## src/rtl/keypad_scanner.sv

```systemverilog
// 4x4 matrix keypad scanner: walks an active-low column strobe, synchronises and
// debounces the row returns, and reports each accepted press as a hex code plus strobe.
module keypad_scanner #(
  parameter int CLK_HZ         = 50_000_000,
  parameter int SCAN_HZ        = 1000,
  parameter int DEBOUNCE_SCANS = 4
) (
  input  logic       clk_50Mhz,
  input  logic       reset,
  input  logic [3:0] row,
  output logic [3:0] col,
  output logic [3:0] key_code,
  output logic       key_valid,
  output logic       key_held
);

  localparam int              DIV    = CLK_HZ / SCAN_HZ;
  localparam int              PW     = $clog2(DIV);
  localparam logic [PW-1:0]   DIV_M1 = PW'(DIV - 1);
  localparam logic [3:0]      DB     = 4'(DEBOUNCE_SCANS);

  typedef enum logic [1:0] {SCAN, DEBOUNCE, HELD} state_t;

  state_t        state_q, state_d;
  logic [3:0]    row_meta, rs;
  logic [PW-1:0] presc;
  logic [3:0]    col_q, col_d;
  logic [1:0]    cand_col, cand_col_d, cand_row, cand_row_d;
  logic [3:0]    cnt, cnt_d, rel_cnt, rel_cnt_d;
  logic [3:0]    code_q, code_d;
  logic          valid_q, valid_d, held_q, held_d;
  logic          tick, hit;
  logic [1:0]    hrow, col_idx;
  logic [3:0]    rotated;

  function automatic logic [3:0] map_code(input logic [1:0] c, input logic [1:0] r);
    logic [3:0] code;
    case ({c, r})
      4'h0: code = 4'h1;  4'h1: code = 4'h4;  4'h2: code = 4'h7;  4'h3: code = 4'h0;
      4'h4: code = 4'h2;  4'h5: code = 4'h5;  4'h6: code = 4'h8;  4'h7: code = 4'hF;
      4'h8: code = 4'h3;  4'h9: code = 4'h6;  4'hA: code = 4'h9;  4'hB: code = 4'hE;
      4'hC: code = 4'hA;  4'hD: code = 4'hB;  4'hE: code = 4'hC;  default: code = 4'hD;
    endcase
    return code;
  endfunction

  assign tick    = (presc == DIV_M1);
  assign hit     = ~&rs;
  assign rotated = {col_q[2:0], col_q[3]};

  // Lowest-index low row wins when several rows are pulled at once.
  always_comb begin
    hrow = 2'd3;
    if (!rs[2]) hrow = 2'd2;
    if (!rs[1]) hrow = 2'd1;
    if (!rs[0]) hrow = 2'd0;
    col_idx = 2'd3;
    if (!col_q[2]) col_idx = 2'd2;
    if (!col_q[1]) col_idx = 2'd1;
    if (!col_q[0]) col_idx = 2'd0;
  end

  // key_valid is a bare one-cycle strobe with no ready: the consumer must take
  // key_code in the cycle key_valid is high (key_code stays stable afterwards anyway).
  always_comb begin
    state_d    = state_q;
    col_d      = col_q;
    cand_col_d = cand_col;
    cand_row_d = cand_row;
    cnt_d      = cnt;
    rel_cnt_d  = rel_cnt;
    code_d     = code_q;
    valid_d    = 1'b0;
    held_d     = held_q;
    case (state_q)
      SCAN: if (tick) begin
        if (hit) begin
          cand_col_d = col_idx;
          cand_row_d = hrow;
          cnt_d      = 4'd1;
          rel_cnt_d  = 4'd0;
          if (DB == 4'd1) begin
            code_d  = map_code(col_idx, hrow);
            valid_d = 1'b1;
            held_d  = 1'b1;
            state_d = HELD;
          end else begin
            state_d = DEBOUNCE;
          end
        end else begin
          col_d = rotated;
        end
      end
      DEBOUNCE: if (tick) begin
        if (hit && hrow == cand_row) begin
          cnt_d = cnt + 4'd1;
          if (cnt + 4'd1 == DB) begin
            code_d    = map_code(cand_col, cand_row);
            valid_d   = 1'b1;
            held_d    = 1'b1;
            rel_cnt_d = 4'd0;
            state_d   = HELD;
          end
        end else begin
          cnt_d   = 4'd0;
          col_d   = rotated;
          state_d = SCAN;
        end
      end
      HELD: if (tick) begin
        if (rs[cand_row]) begin
          rel_cnt_d = rel_cnt + 4'd1;
          if (rel_cnt + 4'd1 == DB) begin
            rel_cnt_d = 4'd0;
            cnt_d     = 4'd0;
            held_d    = 1'b0;
            col_d     = rotated;
            state_d   = SCAN;
          end
        end else begin
          rel_cnt_d = 4'd0;
        end
      end
      default: state_d = SCAN;
    endcase
  end

  always_ff @(posedge clk_50Mhz) begin
    if (!reset) begin
      row_meta <= 4'b1111;
      rs       <= 4'b1111;
      presc    <= '0;
      state_q  <= SCAN;
      col_q    <= 4'b1110;
      cand_col <= 2'd0;
      cand_row <= 2'd0;
      cnt      <= 4'd0;
      rel_cnt  <= 4'd0;
      code_q   <= 4'd0;
      valid_q  <= 1'b0;
      held_q   <= 1'b0;
    end else begin
      row_meta <= row;
      rs       <= row_meta;
      presc    <= tick ? '0 : presc + PW'(1);
      state_q  <= state_d;
      col_q    <= col_d;
      cand_col <= cand_col_d;
      cand_row <= cand_row_d;
      cnt      <= cnt_d;
      rel_cnt  <= rel_cnt_d;
      code_q   <= code_d;
      valid_q  <= valid_d;
      held_q   <= held_d;
    end
  end

  assign col       = col_q;
  assign key_code  = code_q;
  assign key_valid = valid_q;
  assign key_held  = held_q;

endmodule
```

## config.mk

```make
export PLATFORM = asap7
export DESIGN_NAME = keypad_scanner
export DESIGN_NICKNAME = d
export VERILOG_FILES = /design/src/rtl/keypad_scanner.sv
export SDC_FILE = /design/constraint.sdc
export NUM_CORES = 1
export LEC_CHECK = 0
export BUFFER_PORTS_ARGS = -buffer_cell BUFx2_ASAP7_75t_R
export CAP_MARGIN = 40
export CORE_ASPECT_RATIO = 0.5
export CORE_UTILIZATION = 54
export CORNER = TC
export CTS_BUF_LIST = BUFx8_ASAP7_75t_R
export DETAILED_ROUTE_END_ITERATION = 10
export PLACE_DENSITY = 0.74
export SLEW_MARGIN = 30
export SYNTH_ARGS = -nofsm -noshare
export SYNTH_HDL_FRONTEND = slang
export SYNTH_SLANG_ARGS = --single-unit
```

## constraint.sdc

```tcl
# times in ps, capacitances in fF
create_clock -name clk_50Mhz -period 1000 [get_ports clk_50Mhz]
set_input_delay 150 -clock clk_50Mhz [delete_from_list [all_inputs] [get_ports clk_50Mhz]]
set_output_delay 150 -clock clk_50Mhz [all_outputs]
set_load 1 [all_outputs]
```

---- Word level (Yosys, flattened, before mapping) ----
Memories as Yosys holds them, arrays and structs flattened. A register that Yosys moved wholly into a read port is not among the register bits.
Cells that the tools add are included.
storage, ports and cells
  register bits after elaboration ......... 44
  input port bits ......................... 6
  bits in writable memories ............... 0
  word-level logic and storage cells ...... 101
  memories ................................ 1
  latch bits .............................. 0
  ROM bits ................................ 64
  output and inout port bits .............. 10
operators by class
  eq/ne operators ......................... 17
  add/subtract/negate cells ............... 3
  muxes and demuxes ....................... 50
  bitwise logic cells ..................... 2
  divide/modulo/power cells ............... 0
  shift operators ......................... 0
  multiply operators ...................... 0
  magnitude comparators ................... 1
  reductions and logical operators ........ 16
memory list
  name              words  bits a word  read ports  clocked after memory_dff  wr ports  RTL line  source
  (name not given)  16     4            1           1                         0         38        case ({c, r})
operator list
  operator                                             count
  two-way mux 4 bit                                    22
  case mux 4 bit (3 select lines)                      3
  AND reduction 7 bit                                  4
  two-way mux 2 bit                                    12
  != test 2 bit (second input constant)                10
  adder 16 x 1 -> 16 bit (second input constant)       1
  == test 16 bit (second input constant)               1
  AND reduction 4 bit                                  3
  two-way mux 1 bit                                    10
  adder 4 x 1 -> 4 bit (second input constant)         2
  == test 4 x 3 -> 1 bit (second input constant)       2
  AND reduction 8 bit                                  1
  case mux 2 bit (3 select lines)                      1
  < comparator 2 x 3 -> 1 bit (second input constant)  1
  != test 3 bit (second input constant)                1
  AND reduction 3 bit                                  1
  nonzero test 3 bit                                   1
  binary-select mux 1 bit (select 2 bit)               1
  == test 2 x 1 -> 1 bit (second input constant)       1
  == test 2 bit                                        1
  == test 2 bit (second input constant)                1
  zero test 1 bit                                      2
  zero test 2 bit                                      1
  NOT 1 bit                                            2
  4 further kinds                                      4

---- Depth between registers and ports, before layout ----
Gate-level depths: netlist of the first run.
  depth in word-level cells ............... 8
  depth in mapped cells ................... 8
  mapped depth without buffers ............ 6

---- Worst setup path after synthesis of the first run ----
OpenSTA, ideal clock, no wires.
  path kind ............................... register to register
  from .................................... register presc[0]
  to ...................................... register presc[15]
  clock period less this slack ............ 329.2 ps
  cell stages (with the launch flop) ...... 8
  arrival time ............................ 314.2 ps
  slack ................................... 670.8 ps
  library setup time ...................... 15.0 ps
  data required time ...................... 985.0 ps
  buffers on the path ..................... 1
  cells stage by stage .................... DFFHQNx1 > OR4x1 > BUFx3 > OR5x1 > OR4x1 > OR2x2 > XOR2x2 > AND2x4
on the way
  word-level cells in the longest chain between the ends .. 2
  elaborated cells between the ends (all ways) .. 3
  those cells by class .................... add/sub (1); eq/ne (1); reduce/logical (1)
RTL lines
  item                                                                            RTL line  source
  start: declaration                                                              26        logic [PW-1:0] presc;
  start signal: assignment                                                        145       presc <= tick ? '0 : presc + PW'(1);
  parallel branches: the longest is 2 deep, another holds adder 16 x 1 -> 16 bit  --
Parallel ways; which one is timed is not known.
A chain may end at the register's enable or synchronous reset.

---- Worst setup path after layout of the first run ----
Same ends and word-level chain as after synthesis.

==> flow_metrics.py, run 1 <==
metrics = {
    "floorplan": {
        "dieWidth_um": 13.52,
        "die_h_um": 7.759,
        "die_area_um2": 104.9,
        "core_um2": 64.91,
        "design.portCount": 16,
        "fp-row-count": 21,
        "start_util_pct": 55.19,
    },
    "final_layout": {
        "drive_gt1_share_pct": 29.59,
        "final_core_util_pct": 58.83,
        "area_growth_pct": 6.594,
        "fillers": 344,
        "finalNetCount": 299,
        "antennaDiodeCount": 0,
    },
    "sta": {
        "layout_min_cycle_time_ps": 342.2,
        "setup_violations": 0,
        "tightest_slew_ps": 115.1,
        "fin_setup_tns_ps": 0,
        "slew_headroom_pct": 64.02,
        "maxSlewViolCount": 0,
        "rsz0062_at_grt": "false",
        "clock.fmax_mhz": 2922,
        "hold_violations": 0,
        "fin_skew_ps": 3.197,
        "final.period_utilization_pct": 34.22,
    },
    "yosys": {
        "synthCells": 285,
        "ys_warn_count": 1,
        "synth.most_common_cell": "DFFHQNx1",
        "synth-seq-cells": 48,
        "ys_top_cells_by_count": "48 x DFFHQNx1, 27 x INVx1, 23 x NAND2x1, 21 x AND3x1, 20 x AND2x2",
        "yosys.area.top_type": "DFFHQNx1",
        "yosysSeqAreaShare_pct": 39.07,
        "ys_async_sr_fraction_pct": 0,
        "synth.cell_area_um2": 35.82,
        "synth_ff_type": "DFFHQNx1",
        "syn_area_per_cell_um2": 0.1257,
        "synth_cell_types": 31,
        "yosys-top-cells-area": "DFFHQNx1 39%, NAND2x1 5.6%, AND3x1 5.1%",
        "yosys.area.top_type_share_pct": 39.07,
        "syn-num-nets": 291,
    },
    "critical_path": {
        "crit_path_start_kind": "flop",
        "end_kind": "flop",
        "required_ps": 1039,
        "crit_fanout": 8,
        "timing.rr.end": "presc[15]$_SDFF_PP0_",
        "r2r-start": "presc[0]$_SDFF_PP0_",
        "r2r_cells": 6,
        "critical_path_class": "flop to flop",
        "critPathArrivalTime_ps": 381,
        "r2r_slack_ps": 658,
    },
    "route": {
        "route.detailed.drc": 0,
        "wirelength_um": 557,
        "ant_nets": 0,
        "drt_pass1_iterations": 4,
        "wl_m3_um": 261,
        "drtIter0Drc": 20,
        "drt-m2-wl_um": 248,
        "via_count": 2390,
        "viasPerCell": 7.113,
        "wl_per_cell_um": 1.658,
        "wl_m4_um": 29,
    },
    "cts": {
        "cts_setup_buffers": 0,
        "cts_tree": "built",
        "numCtsBuffers": 5,
        "hold_buffers": 0,
        "cts_resized": 0,
        "clk_latency_ps": 49,
        "cts.clk_slew.worst_paths_ps": 19,
        "htree_levels": 2,
        "ctsRootBufferMaster": "BUFx8",
        "cts.sinks": 48,
        "cts.path.max_buffers": 2,
    },
    "global_routing": {
        "grt_max_degree": 31,
        "grt-ovfl-total": 0,
        "grt_usage_pct": 6.933,
        "grt_pass1_vias": 2219,
        "grt_pass1_wl_um": 942,
    },
    "min_path": {
        "hold_path.startpoint": "row_meta[0]$_SDFF_PN1_",
        "min_to": "rs[0]$_SDFF_PN1_",
        "min_path_type": "flop to flop",
        "hold_depth": 1,
    },
    "run": {
        "max-cap-violations": 0,
    },
    "place": {
        "portBuffers": 15,
        "hpwl_um": 403.9,
        "gp_congestion": 0.5459,
    },
    "power": {
        "swShare_pct": 22.37,
        "clkPwrFrac_pct": 37.5,
        "p_int_w": 0.00007753,
        "p_comb_share_pct": 4.1,
        "leakagePower_nw": 36.15,
        "switchingPower_w": 0.00002235,
        "seqPwrFrac_pct": 58.3,
        "ir_drop_v": 0.001215,
        "power.density_nw_per_um2": 2617,
    },
    "outcome": {
        "status": "finished clean",
    },
}
==> stage by stage <==
step	power, W	hold WS, ps	cells	setup slack [ps]	cell area (um^2)
floorplan	0.00006392	45.68	285	670.8	35.82
global placement	0.00006434	46.20	328	620.7	37.09
detailed placement	0.00006445	46.31	328	616.3	37.09
CTS	0.0001007	46.67	336	655.9	38.19
global route	0.0001023	47.57	336	647.6	38.19
finish	0.00009991	46.14	336	657.8	38.19
==> worst max-delay path: stages (launching register included) <==
cell	delay, ps
DFFHQNx1	68
OR4x1	63
OR5x1	68
OR4x1	51
OR2x2	29
XOR2x2	34
AND2x4	18
==> metal layers <==
layer / global-route usage (%) / up-vias / share of wire (%)
M1: - / 989 / -
M2: 15.93 / 1311 / 45
M5: 2.319 / 0 / 3.2
M7: 0 / - / 0
M4: 2.294 / 19 / 5.2
M6: 0 / 0 / 0
M3: 13.40 / 71 / 47
==> flip-flops by register name (all words and copies together), names as in the netlist, 4 cells and up <==
register / flops
row_meta: 4
rs: 4
presc: 16
col: 4
key_code: 4
rel_cnt: 4
cnt: 4
==> power groups by stage <==
stage / Clock [W] / Sequential (W) / Combinational (W)
final: 0.0000375 / 0.0000583 / 0.00000413
after floorplan: 0 / 0.0000601 / 0.00000380
after global routing: 0.0000398 / 0.0000582 / 0.00000434
after global placement: 0 / 0.0000603 / 0.00000406
after CTS: 0.0000382 / 0.0000583 / 0.00000415
after detailed placement: 0 / 0.0000603 / 0.00000413
==> cell families (layout without fill, tap and decap cells) <==
group           count (synthesis)  in the layout  share of synthesized area [%]
compound gates                 58             58                          17.99
fa+ha+maj                       1              1                         0.3663
buf+inv                        41             50                          6.227
simple gates                  133            133                          34.55
xor+xnor                        4              4                          1.791
flops                          48             48                          39.07
==> final cells by class <==
class,count,area [um^2],area share (%)
Sequential cell,48,14.00,36.66
Multi-Input combinational cell,196,19.60,51.32
Inverter,27,1.181,3.093
Tap cell,42,1.225,3.207
Clock buffer,5,0.8748,2.291
Clock inverter,3,0.2187,0.5727
Timing Repair Buffer,15,1.094,2.864
==> layout by cell type, fill, tap and decap left out, drive strengths merged <==
cell | netlist | final
DFFHQN | 48 | 48
INV | 27 | 30
NAND2 | 23 | 23
AND3 | 22 | 22
AND2 | 21 | 21
BUF | 14 | 20
OR3 | 18 | 18
NOR2 | 17 | 17
AO21 | 15 | 15
OA21 | 14 | 14
OR2 | 13 | 13
OAI21 | 9 | 9
OA211 | 8 | 8
AND4 | 6 | 6
AOI21 | 5 | 5
AND5 | 5 | 5
OR4 | 4 | 4
AOI211 | 3 | 3
XOR2 | 3 | 3
AO32 | 2 | 2
OR5 | 2 | 2
AO31 | 1 | 1
AO221 | 1 | 1
NAND3 | 1 | 1
NOR3 | 1 | 1
XNOR2 | 1 | 1
MAJ | 1 | 1
==> how the worst max path moves through the flow <==
stage                                   start                       end  slack, ps  cells after the start
after floorplan           presc[0]$_SDFF_PP0_      presc[15]$_SDFF_PP0_        671                      7
after detailed placement                reset  key_code[2]$_SDFFE_PN0P_        616                      6
after CTS                 presc[0]$_SDFF_PP0_      presc[15]$_SDFF_PP0_        656                      6
final                     presc[0]$_SDFF_PP0_      presc[15]$_SDFF_PP0_        658                      6
after global placement                  reset  key_code[2]$_SDFFE_PN0P_        621                      6
after global routing      presc[0]$_SDFF_PP0_      presc[15]$_SDFF_PP0_        648                      6
Note: power is estimated with default switching activity, not from simulation.
==> run 2, diff against run 1 <==
--- a/config.mk
+++ b/config.mk
@@ -12,7 +12,7 @@
 export CORNER = TC
 export CTS_BUF_LIST = BUFx8_ASAP7_75t_R
 export DETAILED_ROUTE_END_ITERATION = 10
-export PLACE_DENSITY = 0.74
+export PLACE_DENSITY = 0.77
 export SLEW_MARGIN = 30
 export SYNTH_ARGS = -nofsm -noshare
 export SYNTH_HDL_FRONTEND = slang
==> constraint.sdc (replaced) <==
# times in ps, capacitances in fF
create_clock -name clk_50Mhz -period 300 [get_ports clk_50Mhz]
set_input_delay 45 -clock clk_50Mhz [delete_from_list [all_inputs] [get_ports clk_50Mhz]]
set_output_delay 45 -clock clk_50Mhz [all_outputs]
set_load 1 [all_outputs]
==> flow_metrics.py, run 2 (synthesis gave the netlist of run 1 again) <==
metrics = {
    "critical_path": {
        "r2r_slack_ps": 6,
        "crit_fanout": 4,
        "required_ps": 338,
        "critical_path_class": "flop to flop",
        "max_stage_delay_ps": 56,
        "path_cells": "OR4x1 > OR5x1 > OR4x1 > OR2x2 > XOR2x2 > AND2x4",
        "critPathMostFrequentCell": "OR4x1",
        "crit_path_start_kind": "flop",
        "slowest_stage": "DFFHQNx1",
        "end_kind": "flop",
        "critPathArrivalTime_ps": 332,
    },
    "power": {
        "seqPwrFrac_pct": 58.3,
        "ir_drop_v": 0.003308,
        "power.density_nw_per_um2": 8165,
        "leakagePower_nw": 41.56,
        "clkPwrFrac_pct": 36.7,
        "switchingPower_w": 0.00007269,
        "p_int_w": 0.0002593,
        "swShare_pct": 21.89,
        "p_total_w": 0.0003320,
        "p_comb_share_pct": 5.1,
    },
    "sta": {
        "layout_min_cycle_time_ps": 293.8,
        "final.period_utilization_pct": 97.95,
        "hold_violations": 0,
        "slew_headroom_pct": 80.92,
        "tightest_slew_ps": 61.06,
        "fin_skew_ps": 2.882,
        "maxSlewViolCount": 0,
        "clock.fmax_mhz": 3403,
        "setup_violations": 0,
        "rsz0062_at_grt": "false",
    },
    "floorplan": {
        "core_um2": 64.91,
        "die_area_um2": 104.9,
        "fp-row-count": 21,
        "die_h_um": 7.759,
        "start_util_pct": 55.19,
        "design.portCount": 16,
        "dieWidth_um": 13.52,
    },
    "route": {
        "ant_nets": 0,
        "wirelength_um": 592,
        "viasPerCell": 6.785,
        "wl_m3_um": 278,
        "drt_pass1_iterations": 4,
        "route.detailed.drc": 0,
        "via_count": 2463,
        "wl_per_cell_um": 1.631,
        "wl_m4_um": 58,
        "drtIter0Drc": 43,
        "drt-m2-wl_um": 244,
    },
    "global_routing": {
        "grt-ovfl-total": 0,
        "grt_pass1_vias": 2409,
        "grt_pass1_wl_um": 1023,
        "grt_usage_pct": 7.495,
        "grt_max_degree": 17,
    },
    "final_layout": {
        "drive_gt1_share_pct": 36.45,
        "area_growth_pct": 13.51,
        "finalNetCount": 326,
        "final_core_util_pct": 62.65,
        "largest_register_ffs": 16,
        "layout_common_cells": "46 x DFFHQNx1, 28 x INVx1, 27 x BUFx3, 23 x NAND2x1, 21 x AND3x1",
        "max_flop_register": "presc",
        "antennaDiodeCount": 0,
        "layout_commonest_cell": "DFFHQNx1",
    },
    "place": {
        "hpwl_um": 455.8,
        "gp_congestion": 0.5290,
        "portBuffers": 15,
    },
    "run": {
        "max-cap-violations": 0,
    },
    "cts": {
        "ctsRootBufferMaster": "BUFx8",
        "cts.clk_slew.worst_paths_ps": 18,
        "numCtsBuffers": 5,
        "cts_tree": "built",
        "cts.sinks": 48,
        "htree_levels": 2,
        "clk_latency_ps": 49,
        "cts.path.max_buffers": 2,
    },
    "min_path": {
        "min_path_type": "input pin to flop",
    },
    "outcome": {
        "status": "finished clean",
    },
}
-- run 2: cell count changes in the layout (fill, tap and decap cells not counted), sizes merged --
cell,delta
BUF,+27
-- run 2: worst paths after layout --
kind                       endpoint  cells past startpoint                    from
min          row_meta[0]$_SDFF_PN1_                      2                  row[0]
min reg2reg        rs[0]$_SDFF_PN1_                      1  row_meta[0]$_SDFF_PN1_
max reg2reg    presc[15]$_SDFF_PP0_                      6     presc[3]$_SDFF_PP0_
max            presc[15]$_SDFF_PP0_                      6     presc[3]$_SDFF_PP0_
-- run 2: layer usage --
layer  part of all wire (%)  global-route usage, %
M2                       41                  16.36
M3                       47                  14.96
M4                      9.8                  3.480
M5                      1.7                  1.771
M6                        0                      0
M7                        0                      0
-- run 2: per-stage QoR --
step                setup slack [ps]  instance area, um^2  hold slack [ps]  cells  TNS (ps)
finish                         6.165                40.66            17.18    363         0
global route                   1.075                40.66            14.94    363         0
CTS                            1.962                40.53            16.44    362         0
detailed placement            -1.030                39.48            45.98    354    -1.292
global placement               5.039                39.48            45.75    354         0
floorplan                     -29.16                35.94            45.68    285    -34.15
-- run 2: worst max-delay path: cells and delay by family, from the launching register on --
| kind | cells | cell delay, ps |
|---|---|---|
| xor gates and xnor gates | 1 | 34 |
| and+or+nand+nor | 5 | 193 |
| DFF | 1 | 56 |
-- run 2: cell type report --
type | instances | area, um^2
multi-input cells | 196 | 19.73
flip-flops and latches | 48 | 14.03
inverters | 27 | 1.181
fillers | 334 | 24.25
clock inverters | 3 | 0.1750
repair buffers | 42 | 3.455
clock buffers | 5 | 0.8748
well taps | 42 | 1.225
-- run 2: power groups by stage --
stage,logic [W],registers (W),clock network (W)
2_1_floorplan,0.0000127,0.000200,0
3_3_place_gp,0.0000165,0.000200,0
3_5_place_dp,0.0000168,0.000200,0
4_1_cts,0.0000169,0.000194,0.000124
5_1_grt,0.0000177,0.000193,0.000130
6_report,0.0000168,0.000193,0.000122
-- run 2: what timing repair did --
action | in CTS | in global routing
setup endpoints to repair | 0 | 7
setup buffers | 0 | 1
hold buffers | 0 | 0
gates resized for setup | 0 | 3
==> run 3, diff against run 2 <==
--- a/config.mk
+++ b/config.mk
@@ -5,14 +5,14 @@
 export SDC_FILE = /design/constraint.sdc
 export NUM_CORES = 1
 export LEC_CHECK = 0
-export BUFFER_PORTS_ARGS = -buffer_cell BUFx2_ASAP7_75t_R
 export CAP_MARGIN = 40
 export CORE_ASPECT_RATIO = 0.5
 export CORE_UTILIZATION = 54
 export CORNER = TC
 export CTS_BUF_LIST = BUFx8_ASAP7_75t_R
 export DETAILED_ROUTE_END_ITERATION = 10
-export PLACE_DENSITY = 0.77
+export DONT_BUFFER_PORTS = 1
+export PLACE_DENSITY = 0.74
 export SLEW_MARGIN = 30
 export SYNTH_ARGS = -nofsm -noshare
 export SYNTH_HDL_FRONTEND = slang
==> flow_metrics.py, run 3 (synthesis gave the netlist of run 1 again) <==
metrics = {
    "sta": {
        "tightest_slew_ps": 114.9,
        "layout_min_cycle_time_ps": 293.4,
        "setup_violations": 0,
        "hold_ws_ps": 1.843,
        "rsz0062_at_grt": "false",
        "fin_skew_ps": 2.886,
        "clock.fmax_mhz": 3408,
        "hold_violations": 0,
        "slew_headroom_pct": 64.10,
        "fin_ws_ps": 6.553,
        "maxSlewViolCount": 0,
        "final.period_utilization_pct": 97.82,
        "fin_setup_tns_ps": 0,
    },
    "power": {
        "seqPwrFrac_pct": 58.5,
        "swShare_pct": 21.79,
        "ir_drop_v": 0.003834,
        "switchingPower_w": 0.00007213,
        "power.density_nw_per_um2": 8330,
        "clkPwrFrac_pct": 36.9,
        "p_int_w": 0.0002588,
        "p_comb_share_pct": 4.6,
        "leakagePower_nw": 39.98,
    },
    "run": {
        "max-cap-violations": 0,
    },
    "final_layout": {
        "layout_commonest_cell": "DFFHQNx1",
        "layout_common_cells": "46 x DFFHQNx1, 27 x INVx1, 25 x BUFx3, 23 x NAND2x1, 21 x AND3x1",
        "final_area_um2": 39.73,
        "register_area_um2": 14.03,
        "largest_register_ffs": 16,
        "max_flop_register": "presc",
        "drive_gt1_share_pct": 34.09,
        "final_cells": 350,
        "area_growth_pct": 10.91,
        "antennaDiodeCount": 0,
        "fillers": 354,
        "multiInputGateArea_um2": 19.73,
        "finalNetCount": 314,
    },
    "critical_path": {
        "slowest_stage": "DFFHQNx2",
        "crit_buf_inv": 0,
        "critPathTopFamily": "simple AND/OR/NAND/NOR gates",
        "crit_path_start_kind": "flop",
        "path_cells": "NAND2x1 > OA211x2 > NOR3x1 > OR5x2 > OR3x1 > AOI21x1",
        "critical_path_class": "flop to flop",
        "critPathArrivalTime_ps": 327,
        "crit_fanout": 8,
        "max_stage_delay_ps": 78,
        "required_ps": 334,
        "end_kind": "flop",
    },
    "floorplan": {
        "die_h_um": 7.759,
        "core_um2": 64.91,
        "die_area_um2": 104.9,
        "start_util_pct": 55.19,
        "design.portCount": 16,
        "dieWidth_um": 13.52,
        "fp-row-count": 21,
    },
    "route": {
        "drtIter0Drc": 44,
        "route.detailed.drc": 0,
        "ant_nets": 0,
        "via_count": 2437,
        "wirelength_um": 583,
        "wl_per_cell_um": 1.666,
        "viasPerCell": 6.963,
        "drt_pass1_iterations": 4,
    },
    "min_path": {
        "min_path_type": "input pin to flop",
    },
    "global_routing": {
        "grt_pass1_wl_um": 959,
        "grt_usage_pct": 7.149,
        "grt_pass1_vias": 2253,
        "grt-ovfl-total": 0,
        "grt_max_degree": 18,
    },
    "place": {
        "hpwl_um": 429,
        "portBuffers": 0,
        "dpl_cell_area_um2": 38.30,
        "dp_slack_ps": 1.712,
        "gp_congestion": 0.5305,
        "dp_cells": 338,
    },
    "cts": {
        "cts.sinks": 48,
        "clk_latency_ps": 49,
        "cts.clk_slew.worst_paths_ps": 18,
        "cts_tree": "built",
        "ctsRootBufferMaster": "BUFx8",
        "cts_setup_buffers": 0,
        "htree_levels": 2,
        "cts.path.max_buffers": 2,
        "numCtsBuffers": 5,
    },
    "outcome": {
        "status": "finished clean",
    },
}
-- run 3: cell count changes in the layout (fill, tap and decap cells not counted), sizes merged --
cell	change
INV	-1
BUF	-12
-- run 3: power by group through the flow --
stage | Sequential (W) | Combinational, W | Clock [W]
2_1_floorplan | 0.000200 | 0.0000127 | 0
6_report | 0.000194 | 0.0000153 | 0.000122
3_3_place_gp | 0.000200 | 0.0000129 | 0
5_1_grt | 0.000193 | 0.0000160 | 0.000129
3_5_place_dp | 0.000200 | 0.0000133 | 0
4_1_cts | 0.000194 | 0.0000146 | 0.000124
-- run 3: timing repair --
action                                  CTS  global route
gates resized for setup                   1             2
hold buffers                              1             4
endpoints found under the setup margin    1             4
pin swaps                                 0             0
endpoints found under the hold margin    14             4
-- run 3: area by class of cell --
class	instances	area share, %
clock inverters	2	0.3670
repair buffers	30	6.422
inverters	27	2.972
clock buffers	5	2.202
well taps	42	3.083
multi-input cells	196	49.65
flip-flops and latches	48	35.30
-- run 3: metal layers --
metal / vias to the layer above / routed length [um] / GRT usage, %
M3: 108 / 280 / 14.58
M5: 0 / 12 / 1.813
M2: 1292 / 240 / 15.66
M7: - / 0 / 0
M1: 1018 / - / -
M4: 19 / 49 / 2.753
M6: 0 / 0 / 0
-- run 3: path summary, 6_finish.rpt --
kind	from	end	slack [ps]	cells past startpoint
worst min register to register	row_meta[0]$_SDFF_PN1_	rs[0]$_SDFF_PN1_	44	1
worst max register to register	rs[0]$_SDFF_PN1_	col[0]$_SDFFE_PN0P_	7	6
worst max-delay path	rs[0]$_SDFF_PN1_	col[0]$_SDFFE_PN0P_	7	6
worst min-delay path	reset	key_valid$_SDFF_PN0_	2	1
-- run 3: stage by stage --
stage | util, % | total power, W
final | 61.21 | 0.0003310
after global routing | 61.21 | 0.0003379
after CTS | 60.71 | 0.0003321
after detailed placement | 59.01 | 0.0002135
after global placement | 59.01 | 0.0002131
after floorplan | - | 0.0002130
